## src/rtl/uart_frame_arbiter_pkg.sv

```systemverilog
// rtl/uart_frame_arbiter_pkg.sv - shared constants and state type for the UART frame arbiter
// Frame layout: byte 0 header, byte 1 channel ID, bytes 2..9 data MSB-first, byte 10 checksum.
package uart_frame_arbiter_pkg;

    localparam int FRAME_LEN = 11;

    localparam logic [3:0] IDX_HDR = 4'd0;
    localparam logic [3:0] IDX_ID  = 4'd1;
    localparam logic [3:0] IDX_CHK = 4'(FRAME_LEN - 1);

    typedef enum logic [1:0] {
        IDLE,
        LOAD,
        WAIT,
        GAP
    } state_t;

endpackage

```

## src/rtl/uart_frame_arbiter_if.sv

```systemverilog
// rtl/uart_frame_arbiter_if.sv - byte-level handshake to the shared UART transmitter
// tx_dv     : one-cycle load strobe (arbiter -> transmitter)
// tx_byte   : byte presented with tx_dv, held until the next load
// tx_active : transmitter busy shifting a byte
// tx_done   : one-cycle pulse at the end of each stop bit
interface uart_frame_arbiter_if;
    logic       tx_dv;
    logic [7:0] tx_byte;
    logic       tx_active;
    logic       tx_done;

    modport master (output tx_dv, output tx_byte, input tx_active, input tx_done);
    modport slave  (input tx_dv, input tx_byte, output tx_active, output tx_done);
endinterface

```

## src/rtl/uart_frame_arbiter_rr_arbiter.sv

```systemverilog
// rtl/uart_frame_arbiter_rr_arbiter.sv - combinational round-robin pick starting at rr_ptr
// req         : request vector
// rr_ptr      : highest-priority channel this round
// grant_oh    : one-hot grant (zero when nothing requests)
// grant_idx   : index of the granted channel
// grant_valid : at least one request present
module rr_arbiter #(
    parameter int N = 4,
    localparam int IW = (N > 1) ? $clog2(N) : 1
) (
    input  logic [N-1:0]  req,
    input  logic [IW-1:0] rr_ptr,
    output logic [N-1:0]  grant_oh,
    output logic [IW-1:0] grant_idx,
    output logic          grant_valid
);

    logic [IW-1:0] idx;

    // Walk channels in priority order rr_ptr, rr_ptr+1, ... (mod N); first hit wins.
    always_comb begin
        grant_oh    = '0;
        grant_idx   = '0;
        grant_valid = 1'b0;
        idx         = '0;
        for (int k = 0; k < N; k++) begin
            idx = IW'((int'(rr_ptr) + k) % N);
            if (!grant_valid && req[idx]) begin
                grant_valid   = 1'b1;
                grant_idx     = idx;
                grant_oh[idx] = 1'b1;
            end
        end
    end

endmodule

```

## src/rtl/uart_frame_arbiter.sv

```systemverilog
// rtl/uart_frame_arbiter.sv - round-robin framer sharing one UART byte transmitter among N_REQ channels
// clk, rst_n : clock, synchronous active-low reset
// req        : per-channel level request, held until ack
// req_data   : channel i word at [64*i+63:64*i]
// ack        : one-cycle pulse, word captured
// busy       : frame in progress (state != IDLE)
// cur_ch     : channel of the frame in progress
// tx         : byte handshake to the transmitter (master side)
module uart_frame_arbiter
    import uart_frame_arbiter_pkg::*;
#(
    parameter int         N_REQ    = 4,
    parameter logic [7:0] HDR_BYTE = 8'hA5,
    parameter int         IFG_CLKS = 87
) (
    input  logic                 clk,
    input  logic                 rst_n,
    input  logic [N_REQ-1:0]     req,
    input  logic [64*N_REQ-1:0]  req_data,
    output logic [N_REQ-1:0]     ack,
    output logic                 busy,
    output logic [2:0]           cur_ch,
    uart_frame_arbiter_if.master tx
);

    localparam int IW = (N_REQ > 1) ? $clog2(N_REQ) : 1;

    state_t        state, state_nx;
    logic [IW-1:0] rr_ptr, grant_idx;
    logic [N_REQ-1:0] grant_oh;
    logic          grant_valid;
    logic [63:0]   words [N_REQ];
    logic [63:0]   shadow;
    logic [3:0]    byte_idx;
    logic [7:0]    chk, cur_byte;
    logic [2:0]    data_sel;
    logic [15:0]   gap_cnt;
    logic          do_grant, do_load, do_next;

    for (genvar i = 0; i < N_REQ; i++) begin : g_words
        assign words[i] = req_data[64*i +: 64];
    end

    rr_arbiter #(.N(N_REQ)) u_rr_arbiter (
        .req         (req),
        .rr_ptr      (rr_ptr),
        .grant_oh    (grant_oh),
        .grant_idx   (grant_idx),
        .grant_valid (grant_valid)
    );

    assign busy = (state != IDLE);

    always_ff @(posedge clk) begin
        if (!rst_n) state <= IDLE;
        else        state <= state_nx;
    end

    // A new frame or byte is only started with the transmitter idle; this also
    // covers a byte still shifting out after a mid-frame reset.
    always_comb begin
        state_nx = state;
        do_grant = 1'b0;
        do_load  = 1'b0;
        do_next  = 1'b0;
        case (state)
            IDLE: if (grant_valid && !tx.tx_active) begin
                do_grant = 1'b1;
                state_nx = LOAD;
            end
            LOAD: if (!tx.tx_active) begin
                do_load  = 1'b1;
                state_nx = WAIT;
            end
            WAIT: if (tx.tx_done) begin
                if (byte_idx == IDX_CHK) begin
                    state_nx = (IFG_CLKS == 0) ? IDLE : GAP;
                end else begin
                    do_next  = 1'b1;
                    state_nx = LOAD;
                end
            end
            GAP: if (gap_cnt == 16'(IFG_CLKS - 1)) state_nx = IDLE;
            default: state_nx = IDLE;
        endcase
    end

    // Data bytes 2..9 map to shadow bytes 7..0 (MSB first).
    always_comb begin
        data_sel = 3'(4'd9 - byte_idx);
        case (byte_idx)
            IDX_HDR: cur_byte = HDR_BYTE;
            IDX_ID:  cur_byte = {5'b0, cur_ch};
            IDX_CHK: cur_byte = chk;
            default: cur_byte = shadow[{data_sel, 3'b000} +: 8];
        endcase
    end

    always_ff @(posedge clk) begin
        if (!rst_n) begin
            ack        <= '0;
            tx.tx_dv   <= 1'b0;
            tx.tx_byte <= 8'h00;
            cur_ch     <= 3'd0;
            rr_ptr     <= '0;
            byte_idx   <= 4'd0;
            chk        <= 8'h00;
            gap_cnt    <= 16'd0;
            shadow     <= 64'd0;
        end else begin
            ack      <= '0;
            tx.tx_dv <= 1'b0;
            if (do_grant) begin
                ack      <= grant_oh;
                shadow   <= words[grant_idx];
                cur_ch   <= 3'(grant_idx);
                rr_ptr   <= (grant_idx == IW'(N_REQ - 1)) ? '0 : grant_idx + 1'b1;
                byte_idx <= 4'd0;
                chk      <= 8'h00;
            end
            if (do_load) begin
                tx.tx_dv   <= 1'b1;
                tx.tx_byte <= cur_byte;
                // Header is outside the checksum; the checksum byte itself is not folded in.
                if (byte_idx != IDX_HDR && byte_idx != IDX_CHK) chk <= chk ^ cur_byte;
            end
            if (do_next) byte_idx <= byte_idx + 1'b1;
            gap_cnt <= (state == GAP) ? gap_cnt + 1'b1 : 16'd0;
        end
    end

endmodule

```

## src/flat_wrapper.sv

```systemverilog
// flat-port wrapper written by rule: the top's interface ports become plain ports
module uart_frame_arbiter_flat import uart_frame_arbiter_pkg::*;
#(
    parameter int         N_REQ    = 4,
    parameter logic [7:0] HDR_BYTE = 8'hA5,
    parameter int         IFG_CLKS = 87
)
  (clk, rst_n, req, req_data, ack, busy, cur_ch, tx_tx_dv, tx_tx_byte, tx_tx_active, tx_tx_done);
  uart_frame_arbiter_if tx_i ();
  input  logic clk;
  input  logic rst_n;
  input  logic [N_REQ-1:0] req;
  input  logic [64*N_REQ-1:0] req_data;
  output logic [N_REQ-1:0] ack;
  output logic busy;
  output logic [2:0] cur_ch;
  output wire logic [$bits(tx_i.tx_dv)-1:0] tx_tx_dv;
  output wire logic [$bits(tx_i.tx_byte)-1:0] tx_tx_byte;
  input wire logic [$bits(tx_i.tx_active)-1:0] tx_tx_active;
  input wire logic [$bits(tx_i.tx_done)-1:0] tx_tx_done;
  assign tx_tx_dv = tx_i.tx_dv;
  assign tx_tx_byte = tx_i.tx_byte;
  assign tx_i.tx_active = tx_tx_active;
  assign tx_i.tx_done = tx_tx_done;
  uart_frame_arbiter #(.N_REQ(N_REQ), .HDR_BYTE(HDR_BYTE), .IFG_CLKS(IFG_CLKS)) u_core (.clk(clk), .rst_n(rst_n), .req(req), .req_data(req_data), .ack(ack), .busy(busy), .cur_ch(cur_ch), .tx(tx_i));
endmodule
```

## config.mk

```make
export PLATFORM = asap7
export DESIGN_NAME = uart_frame_arbiter_flat
export DESIGN_NICKNAME = d
export VERILOG_FILES = /design/src/rtl/uart_frame_arbiter_pkg.sv /design/src/rtl/uart_frame_arbiter_if.sv /design/src/rtl/uart_frame_arbiter_rr_arbiter.sv /design/src/rtl/uart_frame_arbiter.sv /design/src/flat_wrapper.sv
export SDC_FILE = /design/constraint.sdc
export NUM_CORES = 1
export LEC_CHECK = 0
export ABC_CLOCK_PERIOD_IN_PS = 580
export BUFFER_PORTS_ARGS = -buffer_cell BUFx2_ASAP7_75t_R
export CORE_ASPECT_RATIO = 1.25
export CORE_MARGIN = 0.5
export CORE_UTILIZATION = 45
export CORNER = TC
export CTS_CLUSTER_SIZE = 28
export DETAILED_ROUTE_END_ITERATION = 12
export PLACE_DENSITY = 0.73
export SETUP_SLACK_MARGIN = 2.0
export SYNTH_ARGS = -nofsm -noshare
export SYNTH_HDL_FRONTEND = slang
export SYNTH_SLANG_ARGS = --single-unit
```

## constraint.sdc

```tcl
# times in ps, capacitances in fF
create_clock -name clk -period 580 [get_ports clk]
set_clock_uncertainty 15 [all_clocks]
set_input_delay 87 -clock clk [delete_from_list [all_inputs] [get_ports clk]]
set_output_delay 87 -clock clk [all_outputs]
set_load 3 [all_outputs]
```

Word-level counts from Yosys, hierarchy flattened
Cells that the tools add are included.
{ "word_totals": {"output_inout_bits": 17, "input_bits": 264, "register_bits": 111} }
{ "classes": {"mux": 52, "magnitude_cmp": 9, "addsub": 7, "reduce_logical": 21, "bitwise": 5, "n_shift": 1, "n_eq_ne": 12} }
{ "op_table": {"columns": ["op", "count"], "rows": [
  ["64-bit binary-select mux with 2-bit select", 1],
  ["64-bit 2-to-1 mux", 2],
  ["64-bit by 7-bit variable part select with 8-bit output", 1],
  ["4-bit 2-to-1 mux", 6],
  ["8-bit 2-to-1 mux", 3],
  ["8-bit case mux with 3 select lines", 1],
  ["1-bit 2-to-1 mux", 20],
  ["2-bit 2-to-1 mux", 10],
  ["16-bit by 1-bit adder with 16-bit output (second input constant)", 1],
  ["16-bit by 7-bit == test with 1-bit output (second input constant)", 1],
  ["2-bit by 3-bit < comparator with 1-bit output (second input constant)", 4],
  ["4-bit bitwise OR", 3],
  ["1-bit logical AND", 9],
  ["1-bit binary-select mux with 2-bit select", 4],
  ["1-bit demux with 2-bit select", 4],
  ["2-bit by 1-bit greater-or-equal comparator with 1-bit output (second input constant)", 4],
  ["2-bit case mux with 4 select lines", 1],
  ["8-bit bitwise XOR", 1],
  ["2-bit == test (second input constant)", 3],
  ["2-bit by 1-bit adder with 2-bit output (second input constant)", 2],
  ["2-bit adder (second input constant)", 2],
  ["4-bit by 1-bit adder with 4-bit output (second input constant)", 1],
  ["4-bit by 1-bit == test with 1-bit output (second input constant)", 1],
  ["4-bit == test (second input constant)", 1],
  ["14 further kinds", 21]
]} }

Depth between registers and ports, before layout
Gate-level depths: netlist of run 1.
{ "logic_depth": {"ltp_word": 18, "ltp_mapped": 9} }

Modules after synthesis
A second synthesis of run 1 with hierarchy kept.
{ "hier_totals": {"hier_cells": 1029, "hier_area_um2": 119.192} }
{ "modules_own_cells": {"columns": ["module", "cells_each", "seq_area_each_um2", "n_inst", "area_per_inst_um2"], "rows": [
  ["uart_frame_arbiter", 996, 32.368, 1, 115.488],
  ["rr_arbiter", 33, 0.000, 1, 3.703]
]} }

Worst setup path before layout of run 1
Ideal clock, no wire load.
{ "synth_timing": {"path_type": "register to register", "startpoint": "register u_core.gap_cnt[0]", "endpoint": "register u_core.gap_cnt[15]", "setup_ps": 15.0, "path_stages_with_launch": 7, "path_slack_ps": 242.4, "period_less_slack_ps": 337.6, "path_buffers": 0, "t_arrival_ps": 307.6, "path_cell_list": "DFFHQNx1 -> OR5x1 -> OR4x1 -> OR3x1 -> OR3x1 -> XOR2x2 -> AND2x4"} }
{ "synth_via": {"elab_chain_len": 1} }
{ "synth_rtl": {"columns": ["item", "line", "text"], "rows": [
  ["start: declaration", "uart_frame_arbiter.sv:37", "logic [15:0] gap_cnt;"],
  ["start signal: assignment", "uart_frame_arbiter.sv:128", "gap_cnt <= (state == GAP) ? gap_cnt + 1'b1 : 16'd0;"],
  ["16-bit by 1-bit adder with 16-bit output", "uart_frame_arbiter.sv:128", null]
]} }
Every way passes these cells.
A chain may end at the register's enable or synchronous reset.

Final worst setup path of run 1
{ "layout_timing": {"startpoint": "register u_core.rr_ptr[1]", "endpoint": "register u_core.shadow[52]"} }
{ "layout_via": {"elab_chain_len": 16, "elab_cells_between_ends": 32} }
{ "layout_rtl": {"columns": ["item", "line", "text"], "rows": [
  ["start: declaration", "uart_frame_arbiter.sv:29", "logic [IW-1:0] rr_ptr, grant_idx;"],
  ["start signal: assignment", "uart_frame_arbiter.sv:117", "rr_ptr <= (grant_idx == IW'(N_REQ - 1)) ? '0 : grant_idx + 1'b1;"],
  ["branches (longest 16 deep; another with 2-bit by 1-bit adder with 2-bit output)", null, null],
  ["end signal: assignment", "uart_frame_arbiter.sv:115", "shadow <= words[grant_idx];"],
  ["end: declaration", "uart_frame_arbiter.sv:33", "logic [63:0] shadow;"]
]} }
Several ways; the timed one is not identified. The select of a mux whose other input is x is not followed.

==> results of run 1 <==
## registers in the layout, indices dropped and copies added (netlist names)
signal / cells
u_core.chk: 8
u_core.state: 2
u_core.gap_cnt: 16
u_core.rr_ptr: 2
u_core.byte_idx: 4
u_core.shadow: 64
u_core.cur_ch: 2
u_core.ack: 4
u_core.tx.tx_byte: 8
u_core.tx.tx_dv: 1
## path summary, 6_finish.rpt
check	to	cells after the start
setup / recovery	u_core.shadow[52]	6
hold / removal	u_core.ack[0]	2
setup reg to reg	u_core.shadow[52]	6
hold reg to reg	u_core.tx.tx_byte[6]	1
## per-stage QoR
| stage | std cells | area [um^2] | power, mW | setup slack (ps) | util, % |
|---|---|---|---|---|---|
| 2_1_floorplan | 884 | 106.3 | 0.4237 | 242.4 | - |
| 3_3_place_gp | 1228 | 125.8 | 0.4664 | 150.9 | 54.14 |
| 3_5_place_dp | 1228 | 125.8 | 0.4674 | 147.6 | 54.14 |
| 4_1_cts | 1244 | 127.8 | 0.5934 | 165.4 | 55.00 |
| 5_1_grt | 1244 | 127.8 | 0.6092 | 135.8 | 55.00 |
| 6_report | 1244 | 127.8 | 0.5928 | 156.2 | 55.00 |
## power groups by stage
stage | registers (mW) | clock network, mW | logic, mW
6_report | 0.267 | 0.135 | 0.191
5_1_grt | 0.268 | 0.142 | 0.200
4_1_cts | 0.267 | 0.136 | 0.191
3_5_place_dp | 0.277 | 0 | 0.191
3_3_place_gp | 0.277 | 0 | 0.190
2_1_floorplan | 0.273 | 0 | 0.150
## final cells by class
type / count / area, um^2
Sequential cell: 111 / 32.38
Clock buffer: 15 / 1.895
Fill cell: 1291 / 104.6
Clock inverter: 1 / 0.1021
Inverter: 100 / 4.374
Tie cell: 1 / 0.04374
Timing Repair Buffer: 286 / 21.07
Multi-Input combinational cell: 604 / 64.28
Tap cell: 126 / 3.674
## worst max-delay path, cell delays in order, from the launching register on
cell and delay, ps:
DFFHQNx1 79, INVx1 23, AOI21x1 57, OAI21x1 62, INVx1 26, AND2x2 74
AO221x1 46
## cells by family (layout without fill, tap and decap cells)
| group | after synthesis | in the layout | synth area share [%] |
|---|---|---|---|
| flip-flops | 111 | 111 | 30.44 |
| AND/OR/NAND/NOR | 274 | 274 | 22.98 |
| AO/OA/AOI/OAI | 324 | 324 | 36.57 |
| XOR/XNOR | 6 | 6 | 0.9050 |
| other | 1 | 1 | 0.04114 |
| buffers and inverters | 168 | 402 | 9.063 |
## layer usage
metal | GRT usage, % | vias up | wire [um]
M1 | - | 3617 | -
M5 | 5.382 | 2 | 206
M4 | 3.500 | 208 | 219
M7 | 0 | - | 0
M2 | 24.78 | 4556 | 942
M3 | 23.17 | 568 | 1243
M6 | 0 | 0 | 0
## placed cells by master, fill, tap and decap left out, types with 2 or more instances in the layout
cell type	instances
AND3x1	25
AO222x2	17
AND2x2	155
AND5x1	2
NOR2x1	9
BUFx3	5
AOI221x1	2
AOI211x1	10
XNOR2x2	2
OA21x2	66
OR4x1	5
AO22x1	8
INVx1	100
BUFx6f	2
XOR2x2	4
OA211x2	52
BUFx4	9
AND4x1	5
OR3x1	17
BUFx2	282
AOI21x1	4
OA222x2	9
AO22x2	10
AO21x1	78
AO221x1	47
OR2x2	12
AND2x4	3
DFFHQNx1	110
OA33x2	3
NAND2x1	39
OAI21x1	10
AO32x1	4
==> flow_summary.json, run 1 <==
{
  "intPower_mw": 0.4240,
  "syn_area_um2": 106.3,
  "required_ps": 620,
  "cts_tree": "done",
  "wirelength_mm": 2.612,
  "dr.pass1.iters": 4,
  "die_area_um2": 268.2,
  "crit_path_end_kind": "flop",
  "maxSlewViolCount": 0,
  "start_util_pct": 45.76,
  "row_count": 63,
  "syn_nets": 1148,
  "hold_violations": 0,
  "cts_hold_buf": 0,
  "irDropWorstVdd_uv": 1838,
  "chipWidth_um": 14.75,
  "grt_pass1_wl_mm": 3.984,
  "clk_latency_ps": 69,
  "async_flop_share_pct": 0,
  "cp_max_fo": 47,
  "sequentialPowerShare_pct": 45.0,
  "yosys.area.top_type_share_pct": 30.44,
  "cts_post_setup_buffers_inserted": 0,
  "grt_max_degree": 95,
  "ant_nets": 0,
  "nets": 1377,
  "fp.coreArea_um2": 232.4,
  "r2r_slack_ps": 156,
  "die_h_um": 18.19,
  "rsz0062_at_grt": "false",
  "io_buffers": 279,
  "grt_use_total_pct": 11.62,
  "grt-ovfl-total": 0,
  "dp_hpwl_mm": 2.048,
  "leakage_nw": 117.0,
  "worstSetupPathType": "flop to flop",
  "synth_seq_cells": 111,
  "vias": 8951,
  "comb_power_share_pct": 32.2,
  "htreeDepth": 3,
  "whs_ps": 25.10,
  "crit-reg2reg-launch": "u_core.rr_ptr[1]",
  "ys_types": 39,
  "min_path_type": "input port to flop",
  "post-route-drc-count": 0,
  "ys_warn_count": 1,
  "synthTopCellsByArea": "DFFHQNx1, AND2x2, AO221x1, AO21x1, OA21x2",
  "fin_crit_sh_pct": 73.07,
  "cts_buffer_depth": 2,
  "gp_congestion": 0.6083,
  "switchingPower_mw": 0.1687,
  "wl_per_cell_um": 2.100,
  "power_density_nw_per_um2": 4638,
  "worstMarginPinSlew_ps": 182.7,
  "num_antenna_cells": 0,
  "final.min_clock_period_ps": 423.8,
  "netlist_top_cells_count": "AND2x2, DFFHQNx1, INVx1",
  "min_from": "req[0]",
  "cp-start-kind": "flop",
  "fmax_ghz": 2.360,
  "avgViaCountPerCell": 7.195,
  "ys_seq_area_share_pct": 30.44,
  "tns_ps": 0,
  "synth_top_area_cell": "DFFHQNx1",
  "synthToLayoutAreaGrowth_pct": 20.21,
  "clock_sink_count": 111,
  "drt_iter0_drc": 209,
  "yosysMostFrequentCell": "AND2x2",
  "post_cts_resized": 0,
  "setup_viol": 0,
  "grt_pass1_vias": 8510,
  "slew_headroom_pct": 42.90,
  "root_buffer": "BUFx4",
  "cp.arrival_ps": 464,
  "syn_avg_cell_area_um2": 0.1203,
  "pwr-share-clk_pct": 22.8,
  "io_pins": 281,
  "max-cap-violations": 0,
  "drive_gt1_share_pct": 57.25,
  "synth_cells": 884,
  "swShare_pct": 28.46,
  "path_clk_slew_ps": 31,
  "outcome": "complete, no violations",
  "cp-startpoint": "u_core.rr_ptr[1]",
  "numCtsBuffers": 9,
  "synthFlopType": "DFFHQNx1"
}
No activity file was read; power rests on OpenSTA's default activity.
==> run 2, diff against run 1 <==
--- a/config.mk
+++ b/config.mk
@@ -5,7 +5,7 @@
 export SDC_FILE = /design/constraint.sdc
 export NUM_CORES = 1
 export LEC_CHECK = 0
-export ABC_CLOCK_PERIOD_IN_PS = 580
+export ABC_CLOCK_PERIOD_IN_PS = 435
 export BUFFER_PORTS_ARGS = -buffer_cell BUFx2_ASAP7_75t_R
 export CORE_ASPECT_RATIO = 1.25
 export CORE_MARGIN = 0.5
==> constraint.sdc (replaced) <==
# times in ps, capacitances in fF
create_clock -name clk -period 435 [get_ports clk]
set_clock_uncertainty 15 [all_clocks]
set_input_delay 65.25 -clock clk [delete_from_list [all_inputs] [get_ports clk]]
set_output_delay 65.25 -clock clk [all_outputs]
set_load 3 [all_outputs]
==> flow_summary.json, run 2 (synthesis results as in run 1) <==
{
  "final.min_clock_period_ps": 385.4,
  "clock_sink_count": 111,
  "worstSetupPathType": "flop to flop",
  "max_stage_delay_ps": 82,
  "worstMarginPinSlew_ps": 177.0,
  "mostFrequentLayoutCell": "BUFx2",
  "maxSlewViolCount": 0,
  "tns_ps": 0,
  "whs_ps": 18.96,
  "grt_pass1_wl_mm": 4.056,
  "path_clk_slew_ps": 34,
  "cp-start-kind": "flop",
  "layout_common_cells": "BUFx2, AND2x2, DFFHQNx1",
  "cts_buffer_depth": 2,
  "nets": 1390,
  "min_path_type": "input port to flop",
  "cp_max_fo": 84,
  "synthToLayoutAreaGrowth_pct": 21.29,
  "ant_nets": 0,
  "wl_m2_um": 967,
  "row_count": 63,
  "grt_use_total_pct": 11.88,
  "placed_area_um2": 127.0,
  "fin_crit_sh_pct": 88.60,
  "wl_per_cell_um": 2.116,
  "dr.pass1.iters": 4,
  "grt_max_degree": 85,
  "wirelength_mm": 2.660,
  "wl_m4_um": 223,
  "post-route-drc-count": 0,
  "root_buffer": "BUFx4",
  "hold_violations": 0,
  "wl_m3_mm": 1.274,
  "leakage_nw": 118.5,
  "rsz0062_at_grt": "false",
  "numCtsBuffers": 9,
  "htreeDepth": 3,
  "largest_reg_flops": 64,
  "cts_tree": "done",
  "dp_cells": 1240,
  "fmax_ghz": 2.595,
  "regMostFlops": "u_core.shadow",
  "fp.coreArea_um2": 232.4,
  "critPathSlowestCell": "DFFHQNx1",
  "cp_top_family": "compound AO/OA/AOI/OAI gates",
  "crit_path_end_kind": "flop",
  "setup_viol": 0,
  "hold_depth": 3,
  "avgViaCountPerCell": 7.217,
  "clk_latency_ps": 70,
  "io_buffers": 279,
  "gp_congestion": 0.5848,
  "outcome": "complete, no violations",
  "path_depth": 7,
  "max-cap-violations": 0,
  "num_antenna_cells": 0,
  "final_cells": 1257,
  "crit_buf_inv": 1,
  "io_pins": 281,
  "die_h_um": 18.19,
  "chipWidth_um": 14.75,
  "drive_gt1_share_pct": 57.74,
  "drt_iter0_drc": 297,
  "grt-ovfl-total": 0,
  "grt_pass1_vias": 8688,
  "post_cts_resized": 0,
  "die_area_um2": 268.2,
  "reg.largest.list": "u_core.shadow: 64 flops, u_core.gap_cnt: 16 flops",
  "stdcell_area_um2": 129.0,
  "crit_path_cell_trace": "NAND2x1 -> OA211x2 -> OA21x2 -> BUFx10 -> AND2x2 -> AO21x1 -> AO221x1",
  "vias": 9072,
  "required_ps": 486,
  "num-fill-cells": 1336,
  "irDropWorstVdd_uv": 2502,
  "cts_post_setup_buffers_inserted": 0,
  "slew_headroom_pct": 44.68,
  "reg2regPathDepth": 7,
  "power_density_nw_per_um2": 6051,
  "cp.arrival_ps": 436,
  "dp_hpwl_mm": 2.101,
  "start_util_pct": 45.76
}
## run 2: changes by cell type in the layout (fill, tap and decap cells not counted), moves of 2 or more
cell    delta
INVx3      +2
BUFx6f     -2
BUFx2      -2
BUFx10     +2
BUFx3     +12
## run 2: final cells by class
cell class / instances / area, um^2 / share of cell area, %
Inverter: 100 / 4.374 / 3.391
Timing Repair Buffer: 299 / 22.31 / 17.30
Clock buffer: 11 / 1.239 / 0.9609
Multi-Input combinational cell: 604 / 64.28 / 49.84
Clock inverter: 5 / 0.6707 / 0.5200
Tie cell: 1 / 0.04374 / 0.03391
Tap cell: 126 / 3.674 / 2.849
Sequential cell: 111 / 32.38 / 25.11
## run 2: worst paths after layout
check,start,to,slack (ps)
min reg2reg,u_core.tx.tx_byte[3],u_core.tx.tx_byte[3],44
min,req_data[144],u_core.shadow[16],19
max,u_core.rr_ptr[0],u_core.shadow[49],50
max reg2reg,u_core.rr_ptr[0],u_core.shadow[49],50
## run 2: through the flow
stage / setup WS (ps) / util [%] / total power [mW]
after global placement: 66.63 / 54.65 / 0.6283
after CTS: 60.63 / 55.47 / 0.7804
after detailed placement: 61.15 / 54.65 / 0.6292
after global routing: 39.10 / 55.50 / 0.8025
final: 49.60 / 55.50 / 0.7804
after floorplan: 97.44 / - / 0.5649
## run 2: worst register-to-register path, stage by stage, from the launching register on
cell	delay (ps)
DFFHQNx1	82
NAND2x1	16
OA211x2	40
OA21x2	35
BUFx10	34
AND2x2	105
AO21x1	26
AO221x1	29
## run 2: metal layers
| layer | vias up | GRT usage, % | part of all wire (%) |
|---|---|---|---|
| M4 | 206 | 3.245 | 8.4 |
| M1 | 3643 | - | - |
| M6 | 0 | 0 | 0 |
| M2 | 4584 | 25.46 | 36 |
| M7 | - | 0 | 0 |
| M5 | 2 | 5.182 | 7.3 |
| M3 | 637 | 24.06 | 48 |
## run 2: where the power goes
part           leakage, nW  switching, mW  total, mW  internal (mW)
Clock                 2.07          0.105      0.164         0.0581
Combinational         91.8          0.113      0.261          0.148
Sequential            24.7         0.0162      0.355          0.339
## run 2: repair_timing
| action | 4_1_cts | 5_1_grt |
|---|---|---|
| endpoints found under the setup margin | 0 | 0 |
| hold buffers | 0 | 1 |
| endpoints found under the hold margin | 0 | 1 |
==> run 3, diff against run 2 <==
--- a/config.mk
+++ b/config.mk
@@ -5,6 +5,7 @@
 export SDC_FILE = /design/constraint.sdc
 export NUM_CORES = 1
 export LEC_CHECK = 0
+export ABC_AREA = 1
 export ABC_CLOCK_PERIOD_IN_PS = 435
 export BUFFER_PORTS_ARGS = -buffer_cell BUFx2_ASAP7_75t_R
 export CORE_ASPECT_RATIO = 1.25
@@ -13,7 +14,7 @@
 export CORNER = TC
 export CTS_CLUSTER_SIZE = 28
 export DETAILED_ROUTE_END_ITERATION = 12
-export PLACE_DENSITY = 0.73
+export PLACE_DENSITY = 0.71
 export SETUP_SLACK_MARGIN = 2.0
 export SYNTH_ARGS = -nofsm -noshare
 export SYNTH_HDL_FRONTEND = slang
==> flow_summary.json, run 3 <==
{
  "hold_violations": 0,
  "crit-reg2reg-launch": "u_core.rr_ptr[0]",
  "cp.arrival_ps": 462,
  "drive_gt1_share_pct": 29.26,
  "wirelength_mm": 2.871,
  "power_mw": 2.641,
  "m4_usage_pct": 2.868,
  "clock_sink_count": 111,
  "fmax_ghz": 2.378,
  "r2r_slack_ps": 14,
  "gp_congestion": 0.5679,
  "grtUsagem3_pct": 23.03,
  "syn_avg_cell_area_um2": 0.1135,
  "die_h_um": 19.68,
  "maxSlewViolCount": 0,
  "nets": 1633,
  "synthToLayoutAreaGrowth_pct": 20.51,
  "tns_ps": 0,
  "htreeDepth": 3,
  "worstMarginPinSlew_ps": 141.9,
  "yosys.area.top_type_share_pct": 25.77,
  "slew_headroom_pct": 55.66,
  "die_area_um2": 313.7,
  "post_cts_resized": 0,
  "cp-start-kind": "flop",
  "r2r-end": "u_core.shadow[24]",
  "largest_reg_flops": 64,
  "mostFrequentLayoutCell": "NAND2x1",
  "synthFlopType": "DFFHQNx1",
  "dr.pass1.iters": 4,
  "fp.coreArea_um2": 276.7,
  "pwr-share-clk_pct": 6.4,
  "syn_nets": 1371,
  "max-cap-violations": 0,
  "reg.largest.list": "u_core.shadow: 64 flops, u_core.gap_cnt: 16 flops",
  "intPower_mw": 1.244,
  "leakage_nw": 121.4,
  "cts_tree": "done",
  "regMostFlops": "u_core.shadow",
  "clk_latency_ps": 71,
  "grt_max_degree": 45,
  "setup_viol": 0,
  "ys_warn_count": 1,
  "netlist_top_cells_count": "NAND2x1, AOI21x1, AO21x1",
  "wl_per_cell_um": 1.899,
  "grt_pass1_wl_mm": 4.508,
  "ys_types": 36,
  "cp_max_fo": 43,
  "layout_common_cells": "NAND2x1, BUFx2, AOI21x1",
  "swShare_pct": 52.87,
  "synth_cells": 1107,
  "io_pins": 281,
  "io_buffers": 279,
  "crit_path_end_kind": "flop",
  "grt-ovfl-total": 0,
  "sequentialPowerShare_pct": 21.2,
  "drt_iter0_drc": 184,
  "numCtsBuffers": 9,
  "comb_power_share_pct": 72.4,
  "cts_buffer_depth": 2,
  "async_flop_share_pct": 0,
  "yosysMostFrequentCell": "NAND2x1",
  "switchingPower_mw": 1.396,
  "ys_seq_area_share_pct": 25.77,
  "hold-path-endpoint": "u_core.shadow[39]",
  "fin_crit_sh_pct": 96.68,
  "root_buffer": "BUFx4",
  "whs_ps": 12.38,
  "ant_nets": 0,
  "power_density_nw_per_um2": 17450,
  "min_path_type": "input port to flop",
  "required_ps": 477,
  "path_clk_slew_ps": 37,
  "dp_hpwl_mm": 2.303,
  "synthTopCellsByArea": "DFFHQNx1, NAND2x1, AOI21x1, AO21x1, NOR2x1",
  "row_count": 69,
  "post-route-drc-count": 0,
  "syn_area_um2": 125.6,
  "synth_top_area_cell": "DFFHQNx1",
  "chipWidth_um": 15.94,
  "irDropWorstVdd_uv": 8915,
  "grt_pass1_vias": 10100,
  "hold_depth": 4,
  "rsz0062_at_grt": "false",
  "vias": 10260,
  "top_usage_layer": "M2",
  "num_antenna_cells": 0,
  "avgViaCountPerCell": 6.783,
  "start_util_pct": 45.40,
  "worstSetupPathType": "flop to flop",
  "min_from": "req_data[167]",
  "outcome": "complete, no violations",
  "grt_use_total_pct": 11.11,
  "final.min_clock_period_ps": 420.5,
  "reg2regPathDepth": 15,
  "m2_usage_pct": 24.81,
  "synth_seq_cells": 111
}
run 3: cell types whose count changed after synthesis, sizes merged, moves of 10 or more:
| cell | previous run | this run |
|---|---|---|
| AO22 | 18 | 4 |
| AO221 | 47 | 0 |
| AO222 | 17 | 0 |
| OA211 | 52 | 4 |
| OA21 | 66 | 21 |
| NAND2 | 39 | 323 |
| AND2 | 158 | 12 |
| OAI21 | 10 | 26 |
| AO21 | 78 | 144 |
| OAI22 | 1 | 25 |
| AOI21 | 4 | 161 |
| NOR2 | 10 | 62 |
| INV | 100 | 79 |
| OR3 | 17 | 7 |
run 3: power by group through the flow:
stage	Sequential [mW]	Clock (mW)	Combinational [mW]
detailed placement	0.575	0	1.90
floorplan	0.562	0	1.66
finish	0.559	0.170	1.91
global route	0.565	0.178	2.01
global placement	0.576	0	1.89
CTS	0.560	0.171	1.91
run 3: what timing repair did:
action / CTS / global route
hold buffers: 8 / 2
endpoints found under the setup margin: 0 / 39
setup buffers: 0 / 2
hold endpoints to repair: 8 / 2
run 3: how the worst max path moves through the flow:
stage / from / end / slack, ps / depth (start not counted)
4_1_cts: u_core.rr_ptr[0] / u_core.shadow[34] / 18 / 13
3_5_place_dp: u_core.rr_ptr[0] / u_core.shadow[34] / 19 / 13
3_3_place_gp: u_core.rr_ptr[0] / u_core.shadow[63] / 26 / 13
5_1_grt: u_core.rr_ptr[0] / u_core.shadow[21] / 2 / 15
2_1_floorplan: u_core.rr_ptr[0] / u_core.shadow[53] / 56 / 12
6_report: u_core.rr_ptr[0] / u_core.shadow[24] / 14 / 15
run 3: critical path: stages, from the launching register on:
cell and delay, ps:
DFFHQNx1 59, BUFx6f 28, INVx2 21, NOR2x1 20, NOR2x1 19, NAND2x1 20, NAND2x1 20, INVx1 15
NOR2x1 16, OAI21x1 20, BUFx3 24, BUFx10 27, NAND2x1 21, AOI21x1 17, NOR2x1 16, AOI21x1 13
run 3: cell families after synthesis:
group	Yosys count	share of synthesized area (%)
other	1	0.03483
and+or+nand+nor	436	30.93
xor gates and xnor gates	5	0.6385
AOI/OAI and AO/OA	401	34.77
DFF	111	25.77
buffers and inverters	153	7.859
run 3: area by class of cell:
type | count | area (um^2)
tie cells | 1 | 0.04374
repair buffers | 325 | 26.08
fillers | 1564 | 125.3
clock inverters | 4 | 0.6561
clock buffers | 12 | 1.312
well taps | 138 | 4.024
inverters | 79 | 3.558
multi-input cells | 842 | 83.31
flip-flops and latches | 111 | 32.37
run 3: stage by stage:
stage | util (%) | std cells | instance area [um^2] | setup slack, ps
final | 54.71 | 1512 | 151.4 | 14.46
after CTS | 54.59 | 1508 | 151.0 | 18.10
after floorplan | - | 1107 | 125.6 | 56.04
after global placement | 53.67 | 1484 | 148.5 | 25.88
after detailed placement | 53.67 | 1484 | 148.5 | 18.83
after global routing | 54.71 | 1512 | 151.4 | 1.664
run 3: routing by layer:
| metal | vias up | wire (um) | share of wire (%) |
|---|---|---|---|
| M1 | 4185 | - | - |
| M2 | 5323 | 1072 | 37 |
| M3 | 550 | 1424 | 50 |
| M4 | 198 | 222 | 7.7 |
| M5 | 0 | 152 | 5.3 |
| M6 | 0 | 0 | 0 |
| M7 | - | 0 | 0 |
